[config.mk]
export PLATFORM = ihp-sg13g2
export DESIGN_NAME = acc_seq_ctrl
export DESIGN_NICKNAME = d
export VERILOG_FILES = /design/src/rtl/acc_seq_ctrl.sv
export SDC_FILE = /design/constraint.sdc
export NUM_CORES = 1
export LEC_CHECK = 0
export BUFFER_PORTS_ARGS = -buffer_cell sg13g2_buf_4
export CORE_MARGIN = 24
export CORE_UTILIZATION = 35
export DETAILED_ROUTE_END_ITERATION = 8
export GPL_TIMING_DRIVEN = 0
export MAX_ROUTING_LAYER = Metal4
export SLEW_MARGIN = 20
export SYNTH_ARGS = -nofsm -noshare
export SYNTH_HDL_FRONTEND = slang
export SYNTH_SLANG_ARGS = --single-unit
[constraint.sdc]
create_clock -name iClk -period 2.4 [get_ports iClk]
set_input_delay 0.36 -clock iClk [delete_from_list [all_inputs] [get_ports iClk]]
set_output_delay 0.36 -clock iClk [all_outputs]
set_load 0.03 [all_outputs]
[src/rtl/acc_seq_ctrl.sv]
// Instruction sequencer for the 8-bit dual-accumulator datapath: owns A/B and carries CA/CB,
// fetches memory operands, drives the external ALU, writes results back and resolves branches.
module acc_seq_ctrl #(
  parameter int unsigned MEM_AW = 8
) (
  input  logic              iClk,
  input  logic              iReset,
  input  logic              iInstValid,
  output logic              oInstReady,
  input  logic [5:0]        iOpcode,
  input  logic [7:0]        iOperand,
  output logic [7:0]        oAluOper1,
  output logic [7:0]        oAluOper2,
  output logic [5:0]        oAluInstSel,
  input  logic [7:0]        iAluData,
  input  logic              iAluBCA,
  input  logic              iAluBCB,
  output logic [MEM_AW-1:0] oMemAddr,
  output logic              oMemRd,
  output logic              oMemWr,
  output logic [7:0]        oMemWrData,
  input  logic [7:0]        iMemRdData,
  input  logic              iMemAck,
  output logic [7:0]        oAccA,
  output logic [7:0]        oAccB,
  output logic              oCA,
  output logic              oCB,
  output logic              oBranchTaken,
  output logic [7:0]        oBranchTarget,
  output logic              oIllegal,
  output logic              oDone
);

  localparam logic [5:0] OpLdb   = 6'h01;
  localparam logic [5:0] OpLdcb  = 6'h03;
  localparam logic [5:0] OpSta   = 6'h04;
  localparam logic [5:0] OpStb   = 6'h05;
  localparam logic [5:0] OpAdda  = 6'h06;
  localparam logic [5:0] OpSuba  = 6'h0A;
  localparam logic [5:0] OpSubcb = 6'h0D;
  localparam logic [5:0] OpOrcb  = 6'h15;
  localparam logic [5:0] OpAsla  = 6'h16;
  localparam logic [5:0] OpAsra  = 6'h17;
  localparam logic [5:0] OpJmp   = 6'h18;
  localparam logic [5:0] OpBapl  = 6'h1E;
  localparam logic [5:0] OpBbeq  = 6'h1F;
  localparam logic [5:0] OpBbpl  = 6'h24;

  typedef enum logic [2:0] {
    StIdle,
    StMemRd,
    StExec,
    StMemWr,
    StDone
  } state_e;

  // ---------------------------------------------------------------------------------------------
  // Opcode decode
  // ---------------------------------------------------------------------------------------------
  function automatic logic op_illegal(input logic [5:0] op);
    return op > OpBbpl;
  endfunction

  function automatic logic op_load(input logic [5:0] op);
    return op <= OpLdb;
  endfunction

  function automatic logic op_ldc(input logic [5:0] op);
    return (op > OpLdb) && (op <= OpLdcb);
  endfunction

  function automatic logic op_store(input logic [5:0] op);
    return (op == OpSta) || (op == OpStb);
  endfunction

  function automatic logic op_alu(input logic [5:0] op);
    return (op >= OpAdda) && (op <= OpOrcb);
  endfunction

  // ALU ops come in groups of four: X-A, X-B, X-CA, X-CB; bit 1 of the offset marks the C form.
  function automatic logic op_alu_c(input logic [5:0] op);
    logic [5:0] idx;
    idx = op - OpAdda;
    return op_alu(op) && idx[1];
  endfunction

  function automatic logic op_shift(input logic [5:0] op);
    return (op == OpAsla) || (op == OpAsra);
  endfunction

  function automatic logic op_b_target(input logic [5:0] op);
    return (op <= OpOrcb) && op[0];
  endfunction

  function automatic logic op_sub(input logic [5:0] op);
    return (op >= OpSuba) && (op <= OpSubcb);
  endfunction

  function automatic logic op_carry(input logic [5:0] op);
    return (op >= OpAdda) && (op <= OpSubcb);
  endfunction

  // Returns {oper1, oper2}. The ALU computes oper2 - oper1, so B subtractions swap the operands.
  function automatic logic [15:0] alu_route(input logic [5:0] op, input logic [7:0] m,
                                            input logic [7:0] a, input logic [7:0] b);
    if (op_shift(op)) begin
      return {a, 8'h00};
    end
    if (op_b_target(op)) begin
      return op_sub(op) ? {m, b} : {b, m};
    end
    return {a, m};
  endfunction

  // Conditions per accumulator in order EQ, NE, CS, CC, MI, PL.
  function automatic logic branch_eval(input logic [5:0] op, input logic [7:0] a,
                                       input logic [7:0] b, input logic ca, input logic cb);
    logic [7:0] acc;
    logic       c;
    logic [5:0] idx;
    if (op == OpJmp) begin
      return 1'b1;
    end
    if (op <= OpBapl) begin
      acc = a;
      c   = ca;
      idx = op - (OpJmp + 6'd1);
    end else begin
      acc = b;
      c   = cb;
      idx = op - OpBbeq;
    end
    case (idx)
      6'd0:    return acc == 8'h00;
      6'd1:    return acc != 8'h00;
      6'd2:    return c;
      6'd3:    return !c;
      6'd4:    return acc[7];
      default: return !acc[7];
    endcase
  endfunction

  // ---------------------------------------------------------------------------------------------
  // State
  // ---------------------------------------------------------------------------------------------
  state_e              state_q, state_d;
  logic [5:0]          op_q, op_d;
  logic                ready_q, ready_d;
  logic                done_q, done_d;
  logic                taken_q, taken_d;
  logic                illegal_q, illegal_d;
  logic [7:0]          target_q, target_d;
  logic [7:0]          acc_a_q, acc_a_d;
  logic [7:0]          acc_b_q, acc_b_d;
  logic                ca_q, ca_d;
  logic                cb_q, cb_d;
  logic                rd_q, rd_d;
  logic                wr_q, wr_d;
  logic [MEM_AW-1:0]   addr_q, addr_d;
  logic [7:0]          wdata_q, wdata_d;
  logic [7:0]          oper1_q, oper1_d;
  logic [7:0]          oper2_q, oper2_d;
  logic [5:0]          sel_q, sel_d;
  logic [15:0]         route;
  logic                xfer;

  assign xfer = iInstValid && ready_q;

  always_comb begin
    state_d   = state_q;
    op_d      = op_q;
    target_d  = target_q;
    acc_a_d   = acc_a_q;
    acc_b_d   = acc_b_q;
    ca_d      = ca_q;
    cb_d      = cb_q;
    rd_d      = rd_q;
    wr_d      = wr_q;
    addr_d    = addr_q;
    wdata_d   = wdata_q;
    taken_d   = 1'b0;
    illegal_d = 1'b0;
    oper1_d   = 8'h00;
    oper2_d   = 8'h00;
    sel_d     = 6'h00;
    route     = 16'h0000;

    case (state_q)
      StIdle: begin
        if (xfer) begin
          op_d     = iOpcode;
          target_d = iOperand;
          addr_d   = MEM_AW'(iOperand);
          if (op_illegal(iOpcode)) begin
            illegal_d = 1'b1;
            state_d   = StDone;
          end else if (op_load(iOpcode) || (op_alu(iOpcode) && !op_alu_c(iOpcode))) begin
            rd_d    = 1'b1;
            state_d = StMemRd;
          end else if (op_store(iOpcode)) begin
            wr_d    = 1'b1;
            wdata_d = iOpcode[0] ? acc_b_q : acc_a_q;
            state_d = StMemWr;
          end else if (op_ldc(iOpcode)) begin
            if (iOpcode[0]) acc_b_d = iOperand;
            else            acc_a_d = iOperand;
            state_d = StDone;
          end else if (op_alu_c(iOpcode) || op_shift(iOpcode)) begin
            route              = alu_route(iOpcode, iOperand, acc_a_q, acc_b_q);
            {oper1_d, oper2_d} = route;
            sel_d              = iOpcode;
            state_d            = StExec;
          end else begin
            taken_d = branch_eval(iOpcode, acc_a_q, acc_b_q, ca_q, cb_q);
            state_d = StDone;
          end
        end
      end
      StMemRd: begin
        if (iMemAck) begin
          rd_d = 1'b0;
          if (op_load(op_q)) begin
            if (op_q[0]) acc_b_d = iMemRdData;
            else         acc_a_d = iMemRdData;
            state_d = StDone;
          end else begin
            route              = alu_route(op_q, iMemRdData, acc_a_q, acc_b_q);
            {oper1_d, oper2_d} = route;
            sel_d              = op_q;
            state_d            = StExec;
          end
        end
      end
      StExec: begin
        if (op_b_target(op_q)) begin
          acc_b_d = iAluData;
          if (op_carry(op_q)) cb_d = iAluBCB;
        end else begin
          acc_a_d = iAluData;
          if (op_carry(op_q)) ca_d = iAluBCA;
        end
        state_d = StDone;
      end
      StMemWr: begin
        if (iMemAck) begin
          wr_d    = 1'b0;
          state_d = StDone;
        end
      end
      StDone:  state_d = StIdle;
      default: state_d = StIdle;
    endcase

    done_d  = (state_d == StDone);
    ready_d = (state_d == StIdle);
  end

  always_ff @(posedge iClk or posedge iReset) begin
    if (iReset) begin
      state_q   <= StIdle;
      op_q      <= 6'h00;
      ready_q   <= 1'b0;
      done_q    <= 1'b0;
      taken_q   <= 1'b0;
      illegal_q <= 1'b0;
      target_q  <= 8'h00;
      acc_a_q   <= 8'h00;
      acc_b_q   <= 8'h00;
      ca_q      <= 1'b0;
      cb_q      <= 1'b0;
      rd_q      <= 1'b0;
      wr_q      <= 1'b0;
      addr_q    <= '0;
      wdata_q   <= 8'h00;
      oper1_q   <= 8'h00;
      oper2_q   <= 8'h00;
      sel_q     <= 6'h00;
    end else begin
      state_q   <= state_d;
      op_q      <= op_d;
      ready_q   <= ready_d;
      done_q    <= done_d;
      taken_q   <= taken_d;
      illegal_q <= illegal_d;
      target_q  <= target_d;
      acc_a_q   <= acc_a_d;
      acc_b_q   <= acc_b_d;
      ca_q      <= ca_d;
      cb_q      <= cb_d;
      rd_q      <= rd_d;
      wr_q      <= wr_d;
      addr_q    <= addr_d;
      wdata_q   <= wdata_d;
      oper1_q   <= oper1_d;
      oper2_q   <= oper2_d;
      sel_q     <= sel_d;
    end
  end

  assign oInstReady    = ready_q;
  assign oAluOper1     = oper1_q;
  assign oAluOper2     = oper2_q;
  assign oAluInstSel   = sel_q;
  assign oMemAddr      = addr_q;
  assign oMemRd        = rd_q;
  assign oMemWr        = wr_q;
  assign oMemWrData    = wdata_q;
  assign oAccA         = acc_a_q;
  assign oAccB         = acc_b_q;
  assign oCA           = ca_q;
  assign oCB           = cb_q;
  assign oBranchTaken  = taken_q;
  assign oBranchTarget = target_q;
  assign oIllegal      = illegal_q;
  assign oDone         = done_q;

endmodule

* Word-level counts from Yosys, hierarchy flattened
Cells that the tools add are included.
** Cells by class
- Bitwise logic cells :: 3
- Reductions and logical operators :: 34
- Eq/ne operators :: 31
- Mux-type cells :: 154
- $lt $le $gt $ge :: 14
- Add/sub/neg operators :: 3
** Operators with widths (count)
- $mux 8 :: 46
- $mux 16 :: 10
- $mux 6 :: 17
- $mux 1 :: 63
- $pmux 8 s3 :: 2
- $ne 2x2->1 const B :: 16
- $pmux 8 s2 :: 2
- $eq 6x5->1 const B :: 5
- $mux 3 :: 9
- $reduce_and 11->1 :: 2
- $eq 6x3->1 const B :: 3
- $le 6x5->1 const B :: 3
- $eq 6x2->1 const B :: 2
- $ge 6x3->1 const B :: 2
- $ge 6x4->1 const B :: 2
- $le 6x1->1 const B :: 2
- $le 6x4->1 const B :: 2
- $pmux 3 s4 :: 1
- $pmux 6 s2 :: 1
- $sub 6x5->6 const B :: 2
- $logic_and 1x1->1 :: 10
- $reduce_and 5->1 :: 2
- $logic_not 8->1 :: 1
- $reduce_bool 8->1 :: 1
- 20 further kinds :: 33
** Storage, ports and cells
- Register bits after elaboration :: 71

* Longest topological paths before layout
Gate-level depths: netlist of the first run.
- Depth after elaboration :: 29
- Mapped depth :: 9
- Depth with buffers taken out :: 6

* Least setup slack after synthesis of the first run
OpenSTA, ideal clock, no wires.
- Kind :: in2reg
- Start point :: in iOpcode[4]
- End point :: reg oper2_q[7], in the netlist oAluOper2[7]
- Arrival :: 1.272 ns
- Required time :: 2.275 ns
- Setup time :: 0.125 ns
- Setup slack :: 1.003 ns
- Cell stages on the path :: 9
- Path buffers :: 3
- Cells stage by stage :: buf_4 > nand2b_1 > nor3_2 > buf_4 > and4_1 > buf_4 > mux2_1 > nand2_1 > o21ai_1
** On the way
- Cells in the longest elaborated chain, start to end :: 20
** RTL lines
- start: declaration :: RTL line 10 : input logic [5:0] iOpcode,
- $le 6x5->1 :: RTL line 77, 92
- $logic_and 1x1->1 :: RTL line 92 : return (op <= OpOrcb) && op[0];
- $mux 1 (2 in a row) :: RTL line 109 : if (op_b_target(op)) begin
- $mux 1 :: RTL line 208 : end else if (op_alu_c(iOpcode) || op_shift(iOpcode)) begin
- $mux 1 :: RTL line 204 : end else if (op_ldc(iOpcode)) begin
- $mux 1 :: RTL line 200 : end else if (op_store(iOpcode)) begin
- $mux 1 :: RTL line 197 : end else if (op_load(iOpcode) || (op_alu(iOpcode) && !op_alu_c(iOpcode))) begin
- $mux 1 :: RTL line 194 : if (op_illegal(iOpcode)) begin
- (+4 left out)
- $mux 8 :: RTL line 208
- $mux 8 :: RTL line 204
- $mux 8 :: RTL line 200
- $mux 8 :: RTL line 197
- $mux 8 (*) :: RTL line 194
- $mux 8 (*) :: RTL line 190 : if (xfer) begin
- $pmux 8 s2 (*) :: RTL line 188 : case (state_q)
- net oper2_d[7] :: RTL line 162 : logic [7:0] oper2_q, oper2_d;
- end signal: assignment :: RTL line 295 : oper2_q <= oper2_d;
- end: declaration :: RTL line 162
The timed path passes the listed nets; every way through them passes the cells marked *. The select of a mux whose other input is x is not followed.
A chain may end at the register's enable or synchronous reset.

* Worst setup path after layout of the first run
- Start point :: reg state_q[0]
- End point :: reg wdata_q[3], in the netlist oMemWrData[3]
** On the way
- Cells in the longest elaborated chain, start to end :: 2
** RTL lines
- start: declaration :: RTL line 146 : state_e state_q, state_d;
- start signal: assignment :: RTL line 260 : state_q <= StIdle;
- start signal: assignment :: RTL line 279 : state_q <= state_d;
- $logic_not 3->1 :: RTL line 188
- $reduce_and 5->1 (no source line)
- end signal: assignment :: RTL line 293 : wdata_q <= wdata_d;
- end: declaration :: RTL line 160 : logic [7:0] wdata_q, wdata_d;
Every way passes these cells.

==> impl_metrics.env, run 1 <==
export IMPL_outcome="complete, but fails checks"
export IMPL_failed_checks="fanout limit"
export IMPL_cts_setup_buffers=0
export IMPL_fin_nets=641
export IMPL_initial_utilization_pct=36.1
export IMPL_avgSynthCellArea_um2=16.9
export IMPL_crit_type="register to register"
export IMPL_overflow=0
export IMPL_portBuffers=101
export IMPL_setup_tns_ps=0
export IMPL_worst_clock_skew_ps=10.2
export IMPL_grt_util_all_layers_pct=9.74
export IMPL_cts_max_path_buffers=2
export IMPL_setup_viol=0
export IMPL_post_synth_instance_area_um2=7650
export IMPL_postRouteAntennaNets=0
export IMPL_seq_power_share_pct=39.9
export IMPL_die_area_um2=38300
export IMPL_drt_iter0_markers=154
export IMPL_syn_inst=452
export IMPL_max_slew_margin_rel_pct=83.5
export IMPL_routed_wl_um=20100
export IMPL_synth_area_leader_cell="dfrbpq_1"
export IMPL_yosysMostFrequentCell="mux2_1"
export IMPL_cts_sinks=70
export IMPL_cts_root_buf="buf_8"
export IMPL_synth_nets=488
export IMPL_cts_tree="done"
export IMPL_die_x_um=196
export IMPL_htreeDepth=4
export IMPL_grt_pass1_wl_um=30000
export IMPL_hold_class="primary input to register"
export IMPL_layout_drive_gt1_share_pct=24.1
export IMPL_ctsHoldBuffers=0
export IMPL_routed_via_count=3898
export IMPL_antenna_found_initial=0
export IMPL_synth_seq_area_share_pct=44.8
export IMPL_synth_common_cells="77 x mux2_1, 70 x dfrbpq_1, 34 x o21ai_1, 33 x a21oi_1, 30 x nand2_1"
export IMPL_switching_share_pct=29.1
export IMPL_crit_path_max_fanout=8
export IMPL_rows=38
export IMPL_final_util_pct=48.0
export IMPL_synth_area_top_cells="dfrbpq_1 45%, mux2_1 18%, o21ai_1 4.0%, a21oi_1 3.9%, a22oi_1 3.4%"
export IMPL_grt_pass1_vias=4070
export IMPL_drtPass1Iterations=5
export IMPL_min_period_ps=1740
export IMPL_coreArea_um2=21200
export IMPL_nWellTaps=0
export IMPL_drv_fanout=1
export IMPL_p_leak_nw=763
export IMPL_numCtsBuffers=17
export IMPL_vdd_drop_max_uv=4180
export IMPL_wl_per_cell_um=32.8
export IMPL_post_dp_hpwl_um=16700
export IMPL_cts_resized=0
export IMPL_drv_slew=0
export IMPL_share_comb_of_total_power_pct=35.5
export IMPL_arrival_ps=1920
export IMPL_synth_top_area_share_pct=44.8
export IMPL_die_y_um=196
export IMPL_pre_cts_ws_ps=464
export IMPL_grt_max_degree=17
export IMPL_maxCapViolations=0
export IMPL_worstSkewPairLatency_ps=300
export IMPL_globalplace_congestion=0.669
export IMPL_drc=0
export IMPL_dr_wl_metal3_um=8940
export IMPL_antenna_cells=0
export IMPL_fmax_ghz=0.574
export IMPL_cp_required_ps=2570
export IMPL_yosysWarningCount=1
export IMPL_rsz0062_at_grt="no"
export IMPL_p_clk_share_pct=24.6
export IMPL_p_int_mw=4.09
export IMPL_viasPerCell=6.36
export IMPL_power_density_nw_per_um2=568
export IMPL_fin_ws_ps=657
export IMPL_synthDistinctLibCells=32
export IMPL_metal2Wirelength_um=9960
export IMPL_tightest_slew_ps=413
export IMPL_synth_flop_cell="dfrbpq_1"
export IMPL_wl_metal4_um=1180
export IMPL_hold_violations=0
export IMPL_synthToLayoutAreaGrowth_pct=32.8
export IMPL_fillers=1251
export IMPL_switching_power_mw=1.68
export IMPL_final_period_utilization_pct=72.6
export IMPL_clk_pin_slew_ps=30
export IMPL_crit_path_end_kind="register"
export IMPL_rrSetupSlack_ps=660
export IMPL_synth_seq_cells=70
export IMPL_start_kind="register"
export IMPL_ios=106
==> metal layers <==
layer	GRT usage, %	share of wire (%)	up-vias
Metal2	17.0	50	1792
Metal1	-	-	1936
Metal5	-	0	-
Metal3	11.1	45	170
Metal4	0.653	5.9	0
==> metrics by stage <==
step	power (mW)	hold WS, ps	area (µm²)	instances
final	5.76	263	10200	613
after global placement	4.30	294	9110	553
after detailed placement	4.38	291	9350	586
after CTS	5.82	252	10200	613
after floorplan	3.54	293	7650	452
after global routing	6.03	243	10200	613
==> power groups by stage <==
stage	combinational [mW]	sequential (mW)	clock, mW
global route	2.20	2.34	1.48
finish	2.05	2.30	1.42
floorplan	1.01	2.53	0
global placement	1.99	2.30	0
CTS	2.07	2.31	1.44
detailed placement	2.06	2.32	0
==> worst paths after layout <==
kind	cells past startpoint	startpoint	endpoint
max reg2reg	11	state_q[0]	oMemWrData[3]
min	2	iAluBCB	oCB
max in group asynchronous	5	iReset	oMemRd
min in group asynchronous	3	iReset	oMemAddr[3]
min reg2reg	2	oMemRd	oMemRd
max	11	state_q[0]	oMemWrData[3]
==> state kept, by name, indices dropped and copies added (netlist names), 6 cells and up <==
name         flops
oAccA            8
oAccB            8
oAluInstSel      6
oAluOper1        8
oAluOper2        8
oMemAddr         8
oMemWrData       8
op_q             6
==> logic make-up after synthesis <==
logic type | Yosys count | synth area share, %
muxes | 77 | 18.3
xor gates and xnor gates | 4 | 0.759
and+or+nand+nor | 133 | 15.9
buffers and inverters | 75 | 8.49
AOI/OAI and AO/OA | 93 | 11.7
DFF | 70 | 44.8
==> cell usage in the layout, fill, tap and decap left out, types with 3 or more instances in the layout <==
master,n
nand3_1,11
nor3_1,6
nand4_1,4
dfrbpq_1,70
inv_1,35
nor3_2,4
buf_2,9
buf_16,17
a22oi_1,24
mux2_1,77
buf_4,112
nor2b_1,22
or2_1,4
nor2_1,23
nand2_1,30
nor4_1,8
xnor2_1,3
buf_1,61
a21oi_1,33
nand2b_1,7
and2_1,3
o21ai_1,34
==> final cells by class <==
type                       instances  area (µm²)  share of cell area (%)
buffer                            50         513                    5.06
timing repair buffer             134        1710                    16.8
clock buffer                      17         749                    7.38
sequential                        70        3430                    33.8
multi-input combinational        307        3570                    35.1
inverter                          25         136                    1.34
clock inverter                    10        54.4                   0.536
==> worst max-delay path: stages, from the launching register on <==
cell and delay [ps]:
dfrbpq_1 200, buf_16 90, buf_1 140, nor3_2 130
nand3_1 160, nor4_1 160, buf_2 130, buf_1 210
buf_2 140, buf_1 150, nor2_1 60, a21oi_1 60
Power figures use the tool's default switching activity.
==> run 2, diff against run 1 <==
Settings changed: ABC_AREA set to 1.
Clock period 2.4 ns to 1.5 ns, I/O delays scaled along.
==> run 2 against run 1 <==
Effect of this change:
- the flow still finishes with violations (fanout limit)
- clock skew fell by 6.1 ps
- first-iteration DRC count rose by 99%
- synthesized area fell by 0.47%
- critical path type unchanged
- critical endpoint is now oAccA[0]
- largest power group unchanged
- highest routed layer unchanged
==> impl_metrics.env, run 2 <==
export IMPL_outcome="complete, but fails checks"
export IMPL_failed_checks="fanout limit"
export IMPL_worst_clock_skew_ps=4.15
export IMPL_drv_slew=0
export IMPL_hold_class="primary input to register"
export IMPL_drc=0
export IMPL_die_y_um=195
export IMPL_cp_required_ps=1660
export IMPL_fmax_ghz=0.682
export IMPL_synth_top_area_share_pct=45.1
export IMPL_rows=38
export IMPL_synth_common_cells="140 x nand2_1, 106 x o21ai_1, 70 x dfrbpq_1, 64 x inv_1, 54 x nor2_1"
export IMPL_overflow=0
export IMPL_vdd_drop_max_uv=14000
export IMPL_routed_wl_um=21800
export IMPL_p_total_mw=9.51
export IMPL_cts_tree="done"
export IMPL_wl_per_cell_um=28.9
export IMPL_setup_tns_ps=0
export IMPL_antenna_found_initial=0
export IMPL_htreeDepth=4
export IMPL_dp_cells=709
export IMPL_synth_flop_cell="dfrbpq_1"
export IMPL_instances_no_fill=757
export IMPL_ctsHoldBuffers=0
export IMPL_drv_fanout=1
export IMPL_synth_area_top_cells="dfrbpq_1 45%, nand2_1 13%, o21ai_1 13%, nor2_1 5.1%, inv_1 4.6%"
export IMPL_die_x_um=195
export IMPL_post_dp_hpwl_um=17600
export IMPL_final_common_cell="nand2_1"
export IMPL_fillers=1269
export IMPL_synthDistinctLibCells=27
export IMPL_postRouteAntennaNets=0
export IMPL_viasPerCell=5.98
export IMPL_final_period_utilization_pct=97.7
export IMPL_synth_nets=614
export IMPL_final_cell_mix="139 x nand2_1, 109 x buf_4, 106 x o21ai_1, 70 x inv_1, 67 x dfrbpq_1"
export IMPL_layout_drive_gt1_share_pct=24.0
export IMPL_worstSkewPairLatency_ps=300
export IMPL_hold_violations=0
export IMPL_globalplace_congestion=0.650
export IMPL_grt_max_degree=17
export IMPL_grt_pass1_vias=4408
export IMPL_crit_type="register to register"
export IMPL_avgSynthCellArea_um2=13.2
export IMPL_synth_seq_area_share_pct=45.1
export IMPL_routed_via_count=4525
export IMPL_tightest_slew_ps=270
export IMPL_grt_util_all_layers_pct=10.5
export IMPL_crit_path_end_kind="register"
export IMPL_syn_inst=578
export IMPL_portBuffers=99
export IMPL_fin_nets=785
export IMPL_drtPass1Iterations=4
export IMPL_clk_pin_slew_ps=30
export IMPL_start_kind="register"
export IMPL_synthToLayoutAreaGrowth_pct=35.9
export IMPL_grt_pass1_wl_um=32400
export IMPL_cts_sinks=70
export IMPL_antenna_cells=0
export IMPL_die_area_um2=38200
export IMPL_synth_seq_cells=70
export IMPL_cts_root_buf="buf_8"
export IMPL_min_period_ps=1470
export IMPL_coreArea_um2=21200
export IMPL_yosysWarningCount=1
export IMPL_setup_viol=0
export IMPL_ios=106
export IMPL_maxCapViolations=0
export IMPL_nWellTaps=0
export IMPL_initial_utilization_pct=36.0
export IMPL_drt_iter0_markers=307
export IMPL_yosysMostFrequentCell="nand2_1"
export IMPL_post_synth_instance_area_um2=7610
export IMPL_crit_path_max_fanout=8
export IMPL_p_leak_nw=748
export IMPL_max_slew_margin_rel_pct=89.2
export IMPL_arrival_ps=1620
export IMPL_cts_max_path_buffers=2
export IMPL_numCtsBuffers=17
export IMPL_synth_area_leader_cell="dfrbpq_1"
export IMPL_power_density_nw_per_um2=919
[run 2: logic make-up after synthesis]
| kind of cell | Yosys count | share of synthesized area (%) |
|---|---|---|
| AND/OR/NAND/NOR | 246 | 25.4 |
| AO/OA/AOI/OAI | 154 | 18.6 |
| buffers and inverters | 108 | 10.9 |
| flip-flops | 70 | 45.1 |
[run 2: routing by layer]
layer   track usage (%)  wire [µm]  vias to the layer above  part of all wire [%]
Metal1                -          -                     2273                     -
Metal2             19.0      11100                     2056                    51
Metal3             11.9       9460                      196                    43
Metal4            0.115       1250                        0                   5.7
Metal5                -          0                        -                     0
[run 2: report_power, final]
group | internal, mW | switching [mW]
sequential | 3.41 | 0.357
combinational | 1.37 | 2.08
clock | 1.61 | 0.675
[run 2: stage by stage]
step	setup WS [ps]	hold WS (ps)	instance area (µm²)	utilization [%]
floorplan	237	277	7610	-
detailed placement	-369	287	9280	43.9
global placement	21.2	284	9050	42.8
finish	34.4	102	10300	48.9
CTS	10.7	86.4	10200	48.1
global route	-36.8	89.8	10300	48.9
[run 2: timing repair]
item                       4_1_cts  5_1_grt
resized for setup               11       17
setup endpoints to repair       30       37
pin swaps                        5        7
setup buffers                    7       15
[run 2: final cells by class]
type	count	area (µm²)	area share (%)
Timing Repair Buffer	153	1880	18.2
Sequential cell	70	3430	33.2
Buffer	37	415	4.02
Multi-Input combinational cell	400	3390	32.8
Clock buffer	17	749	7.25
Clock inverter	10	54.4	0.526
Inverter	70	414	4.00
[run 2: path summary, 6_finish.rpt]
check                      startpoint           to  slack (ps)  cells past startpoint
setup / recovery              op_q[4]     oAccA[0]          30                     12
hold / removal                iMemAck       oMemWr         100                      2
setup reg to reg              op_q[4]     oAccA[0]          30                     12
hold reg to reg                oMemWr       oMemWr         290                      2
max in group asynchronous      iReset  oMemAddr[3]         560                      5
min in group asynchronous      iReset   state_q[0]         300                      3
[run 2: worst max-delay path, cell delays in order, from the launching register on]
cell and delay (ps):
dfrbpq_1 210, inv_2 50, nor4_2 160, nor3_2 70, buf_2 100, buf_4 100
nand2_1 40, and4_1 160, buf_4 120, buf_8 80, buf_4 110, nand2_1 60
o21ai_1 60
==> run 3, diff against run 2 <==
Settings changed: SLEW_MARGIN 20 to 30.
Clock period 1.5 ns to 1.3 ns, I/O delays scaled along.
==> run 3 against run 2 <==
Effect of this change:
- the run ends with fanout limit, setup timing unresolved
- core utilization rose by 3.0 points
- highest routed layer unchanged
- combinational power rose by 29%
- critical endpoint is now oAluOper1[5]
- final cell count rose by 2.4%
- sequential power rose by 17%
- via count rose by 4.6%
- register-to-register slack got worse by 110 ps
- hold slack got worse by 29 ps
- flip-flop and latch count did not move
- total power rose by 21%
==> impl_metrics.env, run 3 (same netlist as run 2, synthesis figures left out) <==
export IMPL_max_slew_margin_rel_pct=89.5
export IMPL_clk_pin_slew_ps=30
export IMPL_cp_required_ps=1450
export IMPL_antenna_found_initial=0
export IMPL_min_period_ps=1370
export IMPL_start_kind="register"
export IMPL_min_from="iMemAck"
export IMPL_holdPathStages=2
export IMPL_worst_clock_skew_ps=5.05
export IMPL_worstSkewPairLatency_ps=290
export IMPL_p_leak_nw=729
export IMPL_drt_iter0_markers=263
export IMPL_crit_path_end_kind="register"
export IMPL_arrival_ps=1530
export IMPL_holdPathEnd="oMemWr"
export IMPL_rrSetupSlack_ps=-70
export IMPL_seq_power_share_pct=38.3
export IMPL_cts_sinks=70
export IMPL_regArea_um2=3450
export IMPL_coreArea_um2=21200
export IMPL_antenna_cells=0
export IMPL_switching_power_mw=3.78
export IMPL_metal2Wirelength_um=11800
export IMPL_drv_fanout=1
export IMPL_path_delay_family="simple AND/OR/NAND/NOR gates"
export IMPL_fin_ws_ps=-71.6
export IMPL_ctsHoldBuffers=0
export IMPL_timing_hold_ws_ps=72.5
export IMPL_postRouteAntennaNets=0
export IMPL_setup_tns_ps=-117
export IMPL_wl_metal4_um=1370
export IMPL_p_int_mw=7.71
export IMPL_grt_pass1_wl_um=32700
export IMPL_p_total_mw=11.5
export IMPL_layout_drive_gt1_share_pct=31.4
export IMPL_r2r_start="op_q[2]"
export IMPL_rr_worst_depth=12
export IMPL_multi_input_area_um2=3510
export IMPL_routed_wl_um=22800
export IMPL_power_density_nw_per_um2=1050
export IMPL_hold_class="primary input to register"
export IMPL_drtPass1Iterations=5
export IMPL_final_util_pct=51.8
export IMPL_die_y_um=195
export IMPL_rsz0062_at_grt="yes"
export IMPL_final_period_utilization_pct=106
export IMPL_post_dp_hpwl_um=17600
export IMPL_cts_tree="done"
export IMPL_final_cell_mix="129 x nand2_1, 108 x buf_4, 106 x o21ai_1, 62 x buf_1, 61 x inv_1"
export IMPL_final_common_cell="nand2_1"
export IMPL_fmax_ghz=0.729
export IMPL_fin_nets=803
export IMPL_grt_util_all_layers_pct=10.5
export IMPL_cpMostUsedCell="o21ai_1"
export IMPL_critPathSlowestCell="dfrbpq_2"
export IMPL_tightest_slew_ps=264
export IMPL_p_clk_share_pct=23.0
export IMPL_pre_cts_ws_ps=-539
export IMPL_slowest_delay_ps=200
export IMPL_path_buf_inv=3
export IMPL_rows=38
export IMPL_crit_type="register to register"
export IMPL_cts_max_path_buffers=2
export IMPL_outcome="complete, but fails checks"
export IMPL_globalplace_congestion=0.650
export IMPL_drc=0
export IMPL_drv_slew=0
export IMPL_cts_root_buf="buf_8"
export IMPL_initial_utilization_pct=36.0
export IMPL_fillers=1216
export IMPL_switching_share_pct=32.9
export IMPL_maxCapViolations=0
export IMPL_crit_chain="nand2_2 -> buf_2 -> nand3_1 -> nor2_2 -> buf_2 -> buf_8 -> nand2_2 -> o21ai_1 -> nand2_1 -> o21ai_1 -> nand2_1 -> o21ai_1"
export IMPL_dpl_instance_area_um2=9280
export IMPL_portBuffers=99
export IMPL_routed_via_count=4733
export IMPL_overflow=0
export IMPL_hold_violations=0
export IMPL_numCtsBuffers=17
export IMPL_wl_per_cell_um=29.4
export IMPL_synthToLayoutAreaGrowth_pct=44.1
export IMPL_r2r_end="oAluOper1[5]"
export IMPL_viasPerCell=6.11
export IMPL_crit_path_max_fanout=6
export IMPL_failed_checks="fanout limit, setup timing"
export IMPL_instances_no_fill=775
export IMPL_stdcell_area_um2=11000
export IMPL_dp_cells=709
export IMPL_die_area_um2=38200
export IMPL_dr_wl_metal3_um=9580
export IMPL_setup_viol=4
export IMPL_grt_max_degree=17
export IMPL_vdd_drop_max_uv=14300
export IMPL_grt_pass1_vias=4410
export IMPL_nWellTaps=0
export IMPL_die_x_um=195
export IMPL_ios=106
export IMPL_share_comb_of_total_power_pct=38.7
export IMPL_htreeDepth=4
## run 3: cell count changes in the layout (fill, tap and decap cells not counted), moves of 10 or more
cell,before,now
buf_8,7,18
dfrbpq_1,67,57
dfrbpq_2,3,13
nand2_1,139,129
nand2_2,8,18
## run 3: layout make-up
cell class                      count  share of cell area, %
Clock buffer                       17                   6.83
Clock inverter                     10                  0.496
Multi-Input combinational cell    400                   32.0
Inverter                           70                   4.05
Sequential cell                    70                   31.5
Buffer                             38                   4.67
Timing Repair Buffer              170                   20.5
## run 3: worst max-delay path by stage
| stage | slack (ps) | to | startpoint | cells past startpoint |
|---|---|---|---|---|
| floorplan | 70 | oAccA[0] | iOpcode[5] | 11 |
| global placement | -150 | oAluOper2[1] | oDone | 12 |
| detailed placement | -540 | oAluOper2[5] | iOpcode[2] | 13 |
| CTS | -8 | oAccA[0] | op_q[2] | 12 |
| global route | -130 | oAluOper1[5] | op_q[2] | 12 |
| finish | -70 | oAluOper1[5] | op_q[2] | 12 |
## run 3: what timing repair did
| item | CTS | global route |
|---|---|---|
| setup buffers | 18 | 23 |
| setup endpoints to repair | 60 | 62 |
| pin swaps | 8 | 29 |
| resized for setup | 50 | 77 |
## run 3: power by group through the flow
stage | registers [mW] | clock network, mW | logic (mW)
after floorplan | 4.79 | 0 | 1.66
final | 4.40 | 2.64 | 4.45
after global routing | 4.47 | 2.78 | 4.77
after detailed placement | 4.35 | 0 | 3.79
after global placement | 4.34 | 0 | 3.65
after CTS | 4.35 | 2.68 | 4.09
## run 3: metal layers
layer / GRT usage, % / share of wire, %
Metal5: - / 0
Metal4: 0.206 / 6.0
Metal2: 19.1 / 52
Metal3: 11.9 / 42
## run 3: worst register-to-register path: cells and delay by family (launching register included)
kind	cells	stage delay [ps]
flops	1	200
buf+inv	3	290
simple gates	6	570
compound gates	3	180
